==> config.mk <==
export PLATFORM = ihp-sg13g2
export DESIGN_NAME = imem_loader
export DESIGN_NICKNAME = d
export VERILOG_FILES = /design/src/rtl/imem_loader_pkg.sv /design/src/rtl/imem_loader.sv
export SDC_FILE = /design/constraint.sdc
export NUM_CORES = 1
export LEC_CHECK = 0
export ABC_AREA = 1
export BUFFER_PORTS_ARGS = -buffer_cell sg13g2_buf_2
export CELL_PAD_IN_SITES_DETAIL_PLACEMENT = 2
export CELL_PAD_IN_SITES_GLOBAL_PLACEMENT = 2
export CORE_ASPECT_RATIO = 0.9
export CORE_UTILIZATION = 37
export CTS_CLUSTER_SIZE = 7
export DETAILED_ROUTE_END_ITERATION = 8
export GPL_TIMING_DRIVEN = 0
export PLACE_DENSITY_LB_ADDON = 0.1
export SKIP_CTS_REPAIR_TIMING = 1
export SLEW_MARGIN = 20
export SYNTH_ARGS = -nofsm -noshare
export SYNTH_HDL_FRONTEND = slang
export SYNTH_SLANG_ARGS = --single-unit
==> constraint.sdc <==
create_clock -name iw_clk -period 2 [get_ports iw_clk]
set_input_delay 0.4 -clock iw_clk [delete_from_list [all_inputs] [get_ports iw_clk]]
set_output_delay 0.4 -clock iw_clk [all_outputs]
set_load 0.01 [all_outputs]
==> src/rtl/imem_loader_pkg.sv <==
// Shared constants, state encoding and width helpers for the instruction-memory boot loader.
package imem_loader_pkg;

    localparam logic [7:0] SYNC = 8'hA5;

    typedef enum logic [2:0] {
        StIdle,
        StAddr,
        StCnt,
        StData,
        StWrite,
        StCsum,
        StDone,
        StErr
    } state_e;

    function automatic int unsigned num_bytes(input int unsigned width);
        return (width + 7) / 8;
    endfunction

endpackage

==> src/rtl/imem_loader.sv <==
// Boot-time loader: framed byte stream -> big-endian words on the imem write port.
// Define IMEM_LOADER_CSUM_EN to expect and verify a trailing checksum byte per frame.
`ifndef SIZE_ADDR
`define SIZE_ADDR 16
`endif
`ifndef SIZE_DATA
`define SIZE_DATA 16
`endif

module imem_loader
    import imem_loader_pkg::*;
#(
    parameter int unsigned ADDR_W = `SIZE_ADDR,
    parameter int unsigned DATA_W = `SIZE_DATA
) (
    input  logic              iw_clk,
    input  logic              iw_rst,
    input  logic [7:0]        iw_rx_data,
    input  logic              iw_rx_valid,
    output logic              ow_rx_ready,
    output logic              ow_mem_we,
    output logic [ADDR_W-1:0] ow_mem_addr,
    output logic [DATA_W-1:0] ow_mem_wdata,
    output logic              ow_core_rst,
    output logic              ow_busy,
    output logic              ow_done,
    output logic              ow_err
);

    localparam int unsigned AB  = num_bytes(ADDR_W);
    localparam int unsigned BPW = num_bytes(DATA_W);
    localparam logic [7:0] AB_LAST  = 8'(AB - 1);
    localparam logic [7:0] BPW_LAST = 8'(BPW - 1);
`ifdef IMEM_LOADER_CSUM_EN
    localparam state_e END_ST = StCsum;
`else
    localparam state_e END_ST = StDone;
`endif

    state_e            state_q, state_d;
    logic [ADDR_W-1:0] addr_q, addr_d;
    logic [DATA_W-1:0] word_q, word_d;
    logic [15:0]       cnt_q, cnt_d;
    logic [7:0]        idx_q, idx_d;
    logic [7:0]        csum_q, csum_d;
    logic              ready_q, ready_d;
    logic              we_q, we_d;
    logic              core_rst_q, core_rst_d;
    logic              busy_q, busy_d;
    logic              done_q, done_d;
    logic              err_q, err_d;

    logic              acc;
    logic [ADDR_W+7:0] addr_shift;
    logic [DATA_W+7:0] word_shift;
    logic [15:0]       cnt_shift;

    always_comb begin
        acc        = iw_rx_valid && ready_q;
        addr_shift = {addr_q, iw_rx_data};
        word_shift = {word_q, iw_rx_data};
        cnt_shift  = {cnt_q[7:0], iw_rx_data};

        state_d    = state_q;
        addr_d     = addr_q;
        word_d     = word_q;
        cnt_d      = cnt_q;
        idx_d      = idx_q;
        csum_d     = csum_q;
        core_rst_d = core_rst_q;
        done_d     = done_q;
        err_d      = err_q;

        unique case (state_q)
            StIdle, StDone, StErr: begin
                if (acc && iw_rx_data == SYNC) begin
                    state_d    = StAddr;
                    done_d     = 1'b0;
                    err_d      = 1'b0;
                    core_rst_d = 1'b1;
                    csum_d     = 8'h00;
                    idx_d      = 8'h00;
                end
            end
            StAddr: begin
                if (acc) begin
                    addr_d = addr_shift[ADDR_W-1:0];
                    csum_d = csum_q + iw_rx_data;
                    idx_d  = idx_q + 8'd1;
                    if (idx_q == AB_LAST) begin
                        idx_d   = 8'h00;
                        state_d = StCnt;
                    end
                end
            end
            StCnt: begin
                if (acc) begin
                    cnt_d  = cnt_shift;
                    csum_d = csum_q + iw_rx_data;
                    idx_d  = idx_q + 8'd1;
                    if (idx_q == 8'd1) begin
                        idx_d   = 8'h00;
                        state_d = (cnt_shift == 16'd0) ? END_ST : StData;
                    end
                end
            end
            StData: begin
                if (acc) begin
                    word_d = word_shift[DATA_W-1:0];
                    csum_d = csum_q + iw_rx_data;
                    idx_d  = idx_q + 8'd1;
                    if (idx_q == BPW_LAST) begin
                        idx_d   = 8'h00;
                        state_d = StWrite;
                    end
                end
            end
            StWrite: begin
                addr_d  = addr_q + 1'b1;
                cnt_d   = cnt_q - 16'd1;
                state_d = (cnt_q == 16'd1) ? END_ST : StData;
            end
            StCsum: begin
                if (acc) begin
`ifdef IMEM_LOADER_CSUM_EN
                    state_d = (8'(csum_q + iw_rx_data) == 8'h00) ? StDone : StErr;
`else
                    state_d = StDone;
`endif
                end
            end
            default: state_d = StIdle;
        endcase

        // Status flags change on entry to a terminal state only.
        if (state_d == StDone && state_q != StDone) begin
            done_d     = 1'b1;
            core_rst_d = 1'b0;
        end
`ifdef IMEM_LOADER_CSUM_EN
        if (state_d == StErr && state_q != StErr) begin
            err_d = 1'b1;
        end
`else
        err_d = 1'b0;
`endif

        ready_d = (state_d != StWrite);
        we_d    = (state_d == StWrite);
        busy_d  = !(state_d inside {StIdle, StDone, StErr});
    end

    always_ff @(posedge iw_clk) begin
        if (iw_rst) begin
            state_q    <= StIdle;
            addr_q     <= '0;
            word_q     <= '0;
            cnt_q      <= '0;
            idx_q      <= '0;
            csum_q     <= '0;
            ready_q    <= 1'b0;
            we_q       <= 1'b0;
            core_rst_q <= 1'b1;
            busy_q     <= 1'b0;
            done_q     <= 1'b0;
            err_q      <= 1'b0;
        end else begin
            state_q    <= state_d;
            addr_q     <= addr_d;
            word_q     <= word_d;
            cnt_q      <= cnt_d;
            idx_q      <= idx_d;
            csum_q     <= csum_d;
            ready_q    <= ready_d;
            we_q       <= we_d;
            core_rst_q <= core_rst_d;
            busy_q     <= busy_d;
            done_q     <= done_d;
            err_q      <= err_d;
        end
    end

    assign ow_rx_ready  = ready_q;
    assign ow_mem_we    = we_q;
    assign ow_mem_addr  = addr_q;
    assign ow_mem_wdata = word_q;
    assign ow_core_rst  = core_rst_q;
    assign ow_busy      = busy_q;
    assign ow_done      = done_q;
    assign ow_err       = err_q;

endmodule

---- Word-level counts from Yosys, hierarchy flattened ----
Index checks and enable logic that the tools add are counted.
W data, S select, Z words.
storage, ports and cells
  input bits .............................. 11
  logic and storage cells ................. 77
  bits in registers ....................... 64
  output and inout port bits .............. 38
cells by class
  add/subtract/negate cells ............... 3
  equality and inequality tests ........... 19
  reduce and logical (&&, ||, !) cells .... 20
  mux-type cells .......................... 25
operator list
  operator                 number
  $pmux W16 S2             2
  $mux W16                 2
  $mux W3                  10
  $mux W8                  3
  $eq A3 B3 Y1 const B     7
  $pmux W3 S6              1
  $add A16 B1 Y16 const B  1
  $eq A16 B1 Y1 const B    1
  $logic_not A16 Y1        1
  $pmux W8 S2              1
  $sub A16 B1 Y16 const B  1
  $reduce_bool A2 Y1       5
  $add A8 B1 Y8 const B    1
  $eq A8 B1 Y1 const B     1
  $eq A8 B8 Y1 const B     1
  $reduce_and A2 Y1        4
  $eq A3 B2 Y1 const B     2
  $logic_not A3 Y1         2
  $mux W1                  6
  $ne A2 B2 Y1 const B     3
  $ne A3 B3 Y1 const B     2
  $reduce_or A3 Y1         2
  $eq A3 B1 Y1 const B     1
  $logic_and A1 B1 Y1      3
  4 further kinds          4

---- Depth between registers and ports, before layout ----
Gate-level depths: netlist of the first run.
  depth after elaboration ................. 9
  depth in mapped cells ................... 16
  mapped depth without buffers ............ 16

---- Worst setup path before layout of the first run ----
No wires, ideal clock.
  path kind ............................... input -> register
  start point ............................. in iw_rx_valid
  end point ............................... reg idx_q[7]
  library setup time ...................... 121 ps
  data arrival time ....................... 1537 ps
  path slack .............................. 342 ps
  buffers on the path ..................... 0
  stages on the path ...................... 12
  cell sequence ........................... nand2_1 nor4_1 nand2_1 nand2_1 and3_1 nand2_1 nor2_1 nand2_1 nor2b_1 nand2_1 xnor2_1 nor2_1
between the ends
  longest elaborated chain between the ends .. 4
RTL lines
  element                        line                text
  start: declaration             imem_loader.sv:19   input logic iw_rx_valid,
  $logic_and A1 B1 Y1 *          imem_loader.sv:59   acc = iw_rx_valid && ready_q;
  $logic_and A1 B1 Y1            imem_loader.sv:76   if (acc && iw_rx_data == SYNC) begin
  $ne A2 B2 Y1 (no line)         n/a
  $reduce_and A3 Y1 (no line) *  n/a
  end signal: assignment         imem_loader.sv:172  idx_q <= idx_d;
  end: declaration               imem_loader.sv:44   logic [7:0] idx_q, idx_d;
Every way passes the cells marked *; elsewhere a longest branch is shown, timed or not.
A chain may end at the register's enable or synchronous reset.

---- Worst setup path in the final report of the first run ----
  start point ............................. reg state_q[2]
  end point ............................... reg addr_q[6] (netlist: ow_mem_addr[6])
between the ends
  longest elaborated chain between the ends .. 3
RTL lines
  element                                                       line                text
  start: declaration                                            imem_loader.sv:40   state_e state_q, state_d;
  start signal: assignment                                      imem_loader.sv:155  state_q <= StIdle;
  start signal: assignment                                      imem_loader.sv:168  state_q <= state_d;
  $eq A3 B1 Y1 or $eq A3 B3 Y1 (tied branches)                  imem_loader.sv:74   unique case (state_q)
  $ne A2 B2 Y1 (no line) or $reduce_bool A2 Y1 (tied branches)  n/a
  $reduce_and A2 Y1 (no line)                                   n/a
  end signal: assignment                                        imem_loader.sv:169  addr_q <= addr_d;
  end: declaration                                              imem_loader.sv:41   logic [ADDR_W-1:0] addr_q, addr_d;
Parallel ways exist; a longest one is shown, timed or not.

==> results of run 1 <==
-- sequential cells by signal, summed over array words and instances (netlist names) --
signal / cells
ow_busy: 1
ow_mem_we: 1
ow_mem_addr: 16
cnt_q: 16
idx_q: 8
ow_core_rst: 1
ow_mem_wdata: 16
ow_done: 1
state_q: 3
ow_rx_ready: 1
-- stage by stage --
stage,cells,instance area [um^2],worst slack (ns),util (%)
finish,618,8343,0.1724,49.55
floorplan,530,6938,0.3419,-
global route,618,8343,-0.02107,49.55
CTS,612,8243,-0.1536,48.95
detailed placement,595,7493,-0.1207,44.50
global placement,576,7356,-0.04051,43.69
-- worst paths after layout --
path,to,slack [ns],depth (start not counted)
worst max-delay path,ow_mem_addr[6],0.17,12
worst min register to register,ow_mem_wdata[15],0.29,2
worst max register to register,ow_mem_addr[6],0.17,12
worst min-delay path,cnt_q[12],0.23,2
-- worst reg2reg max path, delay by kind of cell, from the launching register on --
kind	cells	stage delay, ns
AO/OA/AOI/OAI	1	0.11
buffers and inverters	8	1.08
flip-flops	1	0.21
AND/OR/NAND/NOR	3	0.30
-- per-layer routing --
metal | global-route usage (%) | wire (um) | share of wire (%) | vias to the layer above
Metal1 | - | - | - | 1829
Metal2 | 22.19 | 9468 | 55 | 1654
Metal3 | 13.38 | 7453 | 43 | 41
Metal4 | 0 | 258 | 1.5 | 0
Metal5 | 0 | 0 | 0 | -
-- cell type report --
class / instances / area [um^2]
Clock buffer: 17 / 749.3
Sequential cell: 64 / 3135
Timing Repair Buffer: 71 / 615.1
Buffer: 21 / 185.1
Tie cell: 65 / 471.7
Inverter: 77 / 422.8
Multi-Input combinational cell: 303 / 2763
Fill cell: 1136 / 8495
-- cells in the mapped netlist --
cell type	n	area, um^2
xnor2_1	7	101.6
a21oi_1	55	499.0
inv_2	1	7.258
and3_1	2	25.40
nor4_1	6	65.32
tielo	1	7.258
buf_8	1	23.59
nor3_1	18	163.3
o21ai_1	46	417.3
nor3_2	3	48.99
dfrbpq_1	64	3135
xor2_1	2	29.03
nand3_1	16	145.2
nor2b_1	4	36.29
a21o_1	3	38.10
buf_2	1	9.072
a221oi_1	7	101.6
nor2_1	66	479.0
tiehi	1	7.258
nand2_1	45	326.6
buf_1	17	123.4
a21oi_2	1	14.52
nand2b_1	4	36.29
nand4_1	5	54.43
nand2_2	1	10.89
inv_1	76	413.7
a22oi_1	11	119.3
buf_4	2	29.03
nand3b_1	1	12.70
-- logic make-up after synthesis --
logic type,Yosys count,share of synthesized area [%]
AOI/OAI and AO/OA,123,18.36
xor gates and xnor gates,9,2.016
buffers and inverters,98,9.351
DFF,64,48.38
other,2,0.2240
and+or+nand+nor,171,21.67
-- placed cells by master, fill, tap and decap left out, types with 17 or more instances in the layout --
cell,instances
tiehi,64
inv_1,75
nor2_1,64
nor3_1,17
dfrbpq_1,64
o21ai_1,46
buf_2,52
nand2_1,44
buf_1,36
a21oi_1,54
-- power by group --
group	internal [W]	switching, W	total (W)
combinational	0.0000165	0.0000521	0.0000686
clock	0.00119	0.000477	0.00167
sequential	0.00173	0.000000500	0.00173
total	0.00294	0.000530	0.00347
==> results.cfg, run 1 <==
[routing]
drc_errors = 0
dr.pass1.iters = 4
drt-initial-drc-count = 156
ant_nets = 0
wirelength_mm = 17.18
avgViaCountPerCell = 5.702
vias = 3524
detail_route.wl_per_cell_um = 27.80

[floorplanning]
io_pins = 49
num_tap_cells = 0
die_height_um = 160.6
start_util_pct = 38.49
core_um2 = 16840
die_x_um = 174.5
rows = 32
dieArea_um2 = 28020

[cells_and_area]
antenna_cells = 0
area_delta_synth_final_pct = 28.72
drive_above_1_share_pct = 14.08
layout.nets = 631

[global_routing]
grt_pass1_vias = 3879
grt_max_degree = 17
grt_pass1_wl_mm = 27.32
grt_overflow_total = 0
gr-usage-all-layers_pct = 8.636
antenna_found_initial = 0

[sta]
drv_fanout = 1
totalNegativeSetupSlack_ns = 0
finClkSkew_ns = 0.009379
final_hold_viol_count = 0
max_freq_mhz = 547.2
final_max_slew_viol_count = 0
tightest_slew_ns = 0.3151
setup_violations = 0
fin_crit_ns = 1.828
finalCritPeriodShare_pct = 91.38
slew_headroom_pct = 87.43
holdWs_ns = 0.2337

[place]
portBuffers = 46
gp_congestion = 0.4755
dp_hpwl_mm = 13.41

[synthesis]
yosysWarningCount = 1
syn_avg_cell_area_um2 = 13.88
synth_cells = 467
synth-seq-cells = 64
ys_seq_area_share_pct = 48.38
synthesis.area_um2 = 6481
synth.distinct_cells = 29

[run]
drv_cap = 0

[power]
ir_drop_mv = 10.85
p_leak_nw = 557.0
pwr_density_cell_nw_per_um2 = 416.2
p_total_w = 0.003472

[worst_hold_path]
hold_path_class = in -> reg
hold_start = iw_rst

[worst_setup_path]
critPathLaunch = state_q[2]
end_kind = flip-flop
cp_slowest_stage_delay_ns = 0.21
critical_path.max_fanout = 8
r2r_start = state_q[2]
cp_slowest_cell = dfrbpq_1
path_buf_inv = 8
required_ns = 2.15
path_cells = inv_1 > nor2_2 > inv_1 > nor2_1 > buf_1 > buf_2 > buf_1 > buf_2 > buf_1 > buf_2 > nand3_1 > a21oi_1
start_kind = flip-flop
worstSetupPathType = reg -> reg
cp_top_family = buffers and inverters
crit_arrival_ns = 1.98

[clocking]
clk_pin_slew_ns = 0.03
clock-sinks = 64
cts_max_level = 4
clock_tree.root_cell = buf_8
clk_path_buf_depth = 2
clock_latency_ns = 0.30
cts_tree = done
numCtsBuffers = 17

[outcome]
violations = max-fanout violations
outcome = finished, violations left
No activity file was read; power rests on OpenSTA's default activity.
==> inputs of run 2 (changes only) <==
--- a/config.mk
+++ b/config.mk
@@ -10,11 +10,12 @@
 export CELL_PAD_IN_SITES_DETAIL_PLACEMENT = 2
 export CELL_PAD_IN_SITES_GLOBAL_PLACEMENT = 2
 export CORE_ASPECT_RATIO = 0.9
-export CORE_UTILIZATION = 37
+export CORE_UTILIZATION = 27
 export CTS_CLUSTER_SIZE = 7
 export DETAILED_ROUTE_END_ITERATION = 8
 export GPL_TIMING_DRIVEN = 0
 export PLACE_DENSITY_LB_ADDON = 0.1
+export REMOVE_ABC_BUFFERS = 1
 export SKIP_CTS_REPAIR_TIMING = 1
 export SLEW_MARGIN = 20
 export SYNTH_ARGS = -nofsm -noshare
==> constraint.sdc (replaced) <==
create_clock -name iw_clk -period 2 [get_ports iw_clk]
set_input_delay 0.1 -clock iw_clk [delete_from_list [all_inputs] [get_ports iw_clk]]
set_output_delay 0.1 -clock iw_clk [all_outputs]
set_load 0.01 [all_outputs]
==> run 2 against run 1 <==
  * The flow still finishes with violations (max-fanout violations)
  * Clock-buffer cell count stayed put
  * First-iteration DRC count fell by 11%
  * Core utilization decreased by 14 points
  * Die area rose by 29%
  * Critical path depth stayed put
  * Register-to-register slack improved by 0.02 ns
  * Worst hold slack lost 0.21 ns
==> results.cfg, run 2 (synthesis results as in run 1) <==
[global_routing]
grt_pass1_wl_mm = 24.76
grt_max_degree = 17
antenna_found_initial = 0
gr-usage-all-layers_pct = 6.125
grt_overflow_total = 0
grt_pass1_vias = 3697

[clocking]
clock_tree.root_cell = buf_8
clock-sinks = 64
cts_tree = done
clk_path_buf_depth = 2
numCtsBuffers = 17
clock_latency_ns = 0.30
clk_pin_slew_ns = 0.03
cts_max_level = 4

[floorplanning]
dieArea_um2 = 36090
rows = 38
io_pins = 49
num_tap_cells = 0
die_height_um = 182.0
die_x_um = 198.3
core_um2 = 23370
start_util_pct = 27.73

[sta]
finClkSkew_ns = 0.007356
setup_violations = 0
final_max_slew_viol_count = 0
tightest_slew_ns = 0.3552
drv_fanout = 1
fin_ws_ns = 0.1947
max_freq_mhz = 553.9
finalCritPeriodShare_pct = 90.27
slew_headroom_pct = 85.83
fin_crit_ns = 1.805
rsz0062_at_grt = no
final_hold_viol_count = 0

[cells_and_area]
fin_util_pct = 35.35
drive_above_1_share_pct = 13.42
final_cell_mix = 75 x inv_1, 65 x nor2_1, 64 x dfrbpq_1, 64 x tiehi, 54 x a21oi_1
antenna_cells = 0
area_delta_synth_final_pct = 27.49
layout_commonest_cell = inv_1
design_area_um2 = 8263
layout.nets = 624
fin_cells = 611

[worst_setup_path]
required_ns = 2.17
r2r_end = ow_mem_addr[15]
cp_slowest_cell = dfrbpq_1
r2r_start = ow_mem_addr[0]
cp_top_family = simple AND/OR/NAND/NOR gates
cp_slowest_stage_delay_ns = 0.25
path_buf_inv = 2
crit_arrival_ns = 1.97
rrSetupSlack_ns = 0.19
start_kind = flip-flop
worstSetupPathType = reg -> reg
worst-path-stages = 12
ff2ff_path_depth = 12
path_cells = nand2_2 > nor3_2 > nand4_1 > buf_4 > nor3_2 > nand4_1 > buf_2 > nor3_2 > nand3_1 > nand3_1 > nand2_1 > a21oi_2
critical_path.max_fanout = 5
crit_top_cell = nor3_2
end_kind = flip-flop

[routing]
dr.pass1.iters = 4
drt-initial-drc-count = 139
vias = 3303
wirelength_mm = 15.70
drc_errors = 0
detail_route.wl_per_cell_um = 25.69
ant_nets = 0
avgViaCountPerCell = 5.406

[worst_hold_path]
hold_path_class = in -> reg
min_delay_path_depth = 3
hold_start = iw_rx_data[6]
whs_endpoint = ow_mem_wdata[6]

[power]
p_leak_nw = 958.5
p_clk_share_pct = 48.3
pwr_density_cell_nw_per_um2 = 420.2
combPwrFrac_pct = 1.8
ir_drop_mv = 5.761
seq_power_share_pct = 49.9
switching_share_pct = 15.28
power.switching_w = 0.0005306
p_int_w = 0.002940

[outcome]
outcome = finished, violations left
violations = max-fanout violations

[place]
gp_congestion = 0.4766
post_dp_cell_area_um2 = 7419
dp_hpwl_mm = 12.28
dp_slack_ns = -0.1947
placed_cells = 589
portBuffers = 47

[run]
drv_cap = 0
run 2: metal layers:
metal   global-route usage (%)  up-vias  wire [um]
Metal1                       -     1814          -
Metal2                   14.69     1483       8408
Metal3                   10.23        6       7251
Metal4                       0        0         35
Metal5                       0        -          0
run 2: worst reg2reg max path: stages (launching register included):
cell and delay, ns:
dfrbpq_1 0.25, nand2_2 0.11, nor3_2 0.17, nand4_1 0.15
buf_4 0.12, nor3_2 0.17, nand4_1 0.15, buf_2 0.12
nor3_2 0.14, nand3_1 0.10, nand3_1 0.06, nand2_1 0.07
a21oi_2 0.07
run 2: power groups by stage:
stage	registers (W)	logic, W	clock network (W)
2_1_floorplan	0.00175	0.0000287	0
3_3_place_gp	0.00175	0.0000579	0
3_5_place_dp	0.00175	0.0000629	0
4_1_cts	0.00173	0.0000629	0.00172
5_1_grt	0.00173	0.0000741	0.00178
6_report	0.00173	0.0000631	0.00168
run 2: final cells by class:
type	instances	area, um^2
timing repair buffer	85	731.2
tie	65	471.7
multi-input combinational	303	2752
inverter	77	422.8
fill	1673	15110
clock buffer	17	749.3
sequential	64	3135
run 2: worst max-delay path by stage:
stage,startpoint,endpoint
floorplan,state_q[2],cnt_q[13]
global placement,state_q[2],cnt_q[13]
detailed placement,state_q[2],cnt_q[7]
CTS,state_q[2],cnt_q[7]
global route,state_q[1],idx_q[7]
finish,ow_mem_addr[0],ow_mem_addr[15]
run 2: through the flow:
step	setup TNS [ns]	power (W)	hold WS [ns]
finish	0	0.003472	0.02570
CTS	-1.382	0.003511	0.0008655
global route	0	0.003585	0.01117
global placement	-42.16	0.001804	0.2762
detailed placement	-1.351	0.001809	0.2796
floorplan	-3.690	0.001775	0.1499
==> inputs of run 3 (changes only) <==
--- a/config.mk
+++ b/config.mk
@@ -11,6 +11,7 @@
 export CELL_PAD_IN_SITES_GLOBAL_PLACEMENT = 2
 export CORE_ASPECT_RATIO = 0.9
 export CORE_UTILIZATION = 27
+export CTS_BUF_LIST = sg13g2_buf_2 sg13g2_buf_4 sg13g2_buf_8
 export CTS_CLUSTER_SIZE = 7
 export DETAILED_ROUTE_END_ITERATION = 8
 export GPL_TIMING_DRIVEN = 0
==> run 3 against run 2 <==
  * The run still ends with max-fanout violations unresolved
  * Total power fell by 20%
  * Clock skew fell by 0.0037 ns
  * Clock power fell by 41%
  * Worst setup slack improved by 0.014 ns
  * Core utilization fell by 1.5 points
  * Global-route usage barely moved
  * Critical path type unchanged
  * Critical endpoint unchanged
==> results.cfg, run 3 (synthesis results as in run 1) <==
[outcome]
outcome = finished, violations left
violations = max-fanout violations

[sta]
finalCritPeriodShare_pct = 89.55
final_hold_viol_count = 0
fin_ws_ns = 0.2091
max_freq_mhz = 558.4
totalNegativeSetupSlack_ns = 0
setup_violations = 0
tightest_slew_ns = 0.3297
final_max_slew_viol_count = 0
drv_fanout = 1
slew_headroom_pct = 86.85
finClkSkew_ns = 0.003622
fin_crit_ns = 1.791

[place]
portBuffers = 47
dp_hpwl_mm = 12.28
placed_cells = 589
dp_slack_ns = -0.1947
gp_congestion = 0.4766

[routing]
vias = 3299
wl_metal4_um = 123
avgViaCountPerCell = 5.399
drt-metal2-wl_mm = 8.187
drt-initial-drc-count = 134
wirelength_mm = 15.61
detail_route.wl_per_cell_um = 25.55
routed-wl-metal3_mm = 7.301
ant_nets = 0
dr.pass1.iters = 4
drc_errors = 0

[power]
switching_share_pct = 15.27
p_leak_nw = 969.2
p_clk_share_pct = 35.7
seq_power_share_pct = 62.1
pwr_density_cell_nw_per_um2 = 352.3
p_int_w = 0.002361
combPwrFrac_pct = 2.3
power.switching_w = 0.0004259
ir_drop_mv = 4.117

[floorplanning]
start_util_pct = 27.73
num_tap_cells = 0
io_pins = 49
dieArea_um2 = 36090
core_um2 = 23370
die_height_um = 182.0
rows = 38
die_x_um = 198.3

[clocking]
clk_path_buf_depth = 2
cts_max_level = 4
clk_pin_slew_ns = 0.03
cts_tree = done
clock_tree.root_cell = buf_8
numCtsBuffers = 17
clock_latency_ns = 0.23
clock-sinks = 64

[cells_and_area]
layout_commonest_cell = inv_1
fillers = 1702
final_cell_mix = 75 x inv_1, 65 x nor2_1, 64 x dfrbpq_1, 64 x tiehi, 54 x a21oi_1
drive_above_1_share_pct = 13.42
layout.nets = 624
antenna_cells = 0
fin_cells = 611
area_delta_synth_final_pct = 22.12

[worst_setup_path]
crit_arrival_ns = 1.89
required_ns = 2.10
end_kind = flip-flop
critical_path.max_fanout = 5
worstSetupPathType = reg -> reg
r2r_end = ow_mem_addr[15]
ff2ff_path_depth = 12
start_kind = flip-flop
rrSetupSlack_ns = 0.21
r2r_start = ow_mem_addr[0]

[global_routing]
grt_max_degree = 17
gr-usage-all-layers_pct = 6.106
grt_pass1_vias = 3717
grt_pass1_wl_mm = 24.77
grt_overflow_total = 0
antenna_found_initial = 0

[worst_hold_path]
min_delay_path_depth = 3
hold_path_class = in -> reg
whs_endpoint = ow_mem_wdata[4]
hold_start = iw_rx_data[4]

[run]
drv_cap = 0
[run 3: cell types whose count changed in the layout (fill, tap and decap cells not counted)]
cell	previous run	this run
buf_8	1	17
buf_16	16	0
[run 3: per-layer routing]
layer / share of wire (%) / vias to the layer above / global-route usage, %
Metal2: 52 / 1479 / 14.33
Metal5: 0 / - / 0
Metal4: 0.79 / 0 / 0
Metal1: - / 1808 / -
Metal3: 47 / 12 / 10.45
[run 3: worst max-delay path by stage]
stage,startpoint,to,slack (ns),cells past startpoint
after CTS,state_q[2],cnt_q[7],-0.21,13
after global placement,state_q[2],cnt_q[13],-1.65,10
after detailed placement,state_q[2],cnt_q[7],-0.19,13
after global routing,state_q[1],idx_q[7],-0.0001,14
after floorplan,state_q[2],cnt_q[13],-0.35,10
final,ow_mem_addr[0],ow_mem_addr[15],0.21,12
[run 3: layout make-up]
type,count,area (um^2),area share (%)
flip-flops and latches,64,3135,39.61
multi-input cells,303,2752,34.78
repair buffers,85,731.2,9.239
tie cells,65,471.7,5.961
inverters,77,422.8,5.342
clock buffers,17,401.0,5.066
[run 3: critical path: stages (launching register included)]
cell and delay, ns:
dfrbpq_1 0.24, nand2_2 0.11, nor3_2 0.17, nand4_1 0.15, buf_4 0.12, nor3_2 0.16
nand4_1 0.15, buf_2 0.12, nor3_2 0.14, nand3_1 0.10, nand3_1 0.06, nand2_1 0.07
a21oi_2 0.07
[run 3: metrics by stage]
step	utilization [%]	cell area (um^2)	total power (W)	hold WS [ns]
2_1_floorplan	-	6753	0.001775	0.1499
3_3_place_gp	30.72	7180	0.001804	0.2762
3_5_place_dp	31.74	7419	0.001809	0.2796
6_report	33.86	7914	0.002788	0.09850
4_1_cts	33.46	7820	0.002829	0.08290
5_1_grt	33.86	7914	0.002896	0.08774
[run 3: power groups by stage]
stage,clock [W],combinational (W),sequential (W)
floorplan,0,0.0000287,0.00175
global placement,0,0.0000579,0.00175
detailed placement,0,0.0000629,0.00175
CTS,0.00104,0.0000630,0.00173
global route,0.00109,0.0000743,0.00173
finish,0.000995,0.0000628,0.00173
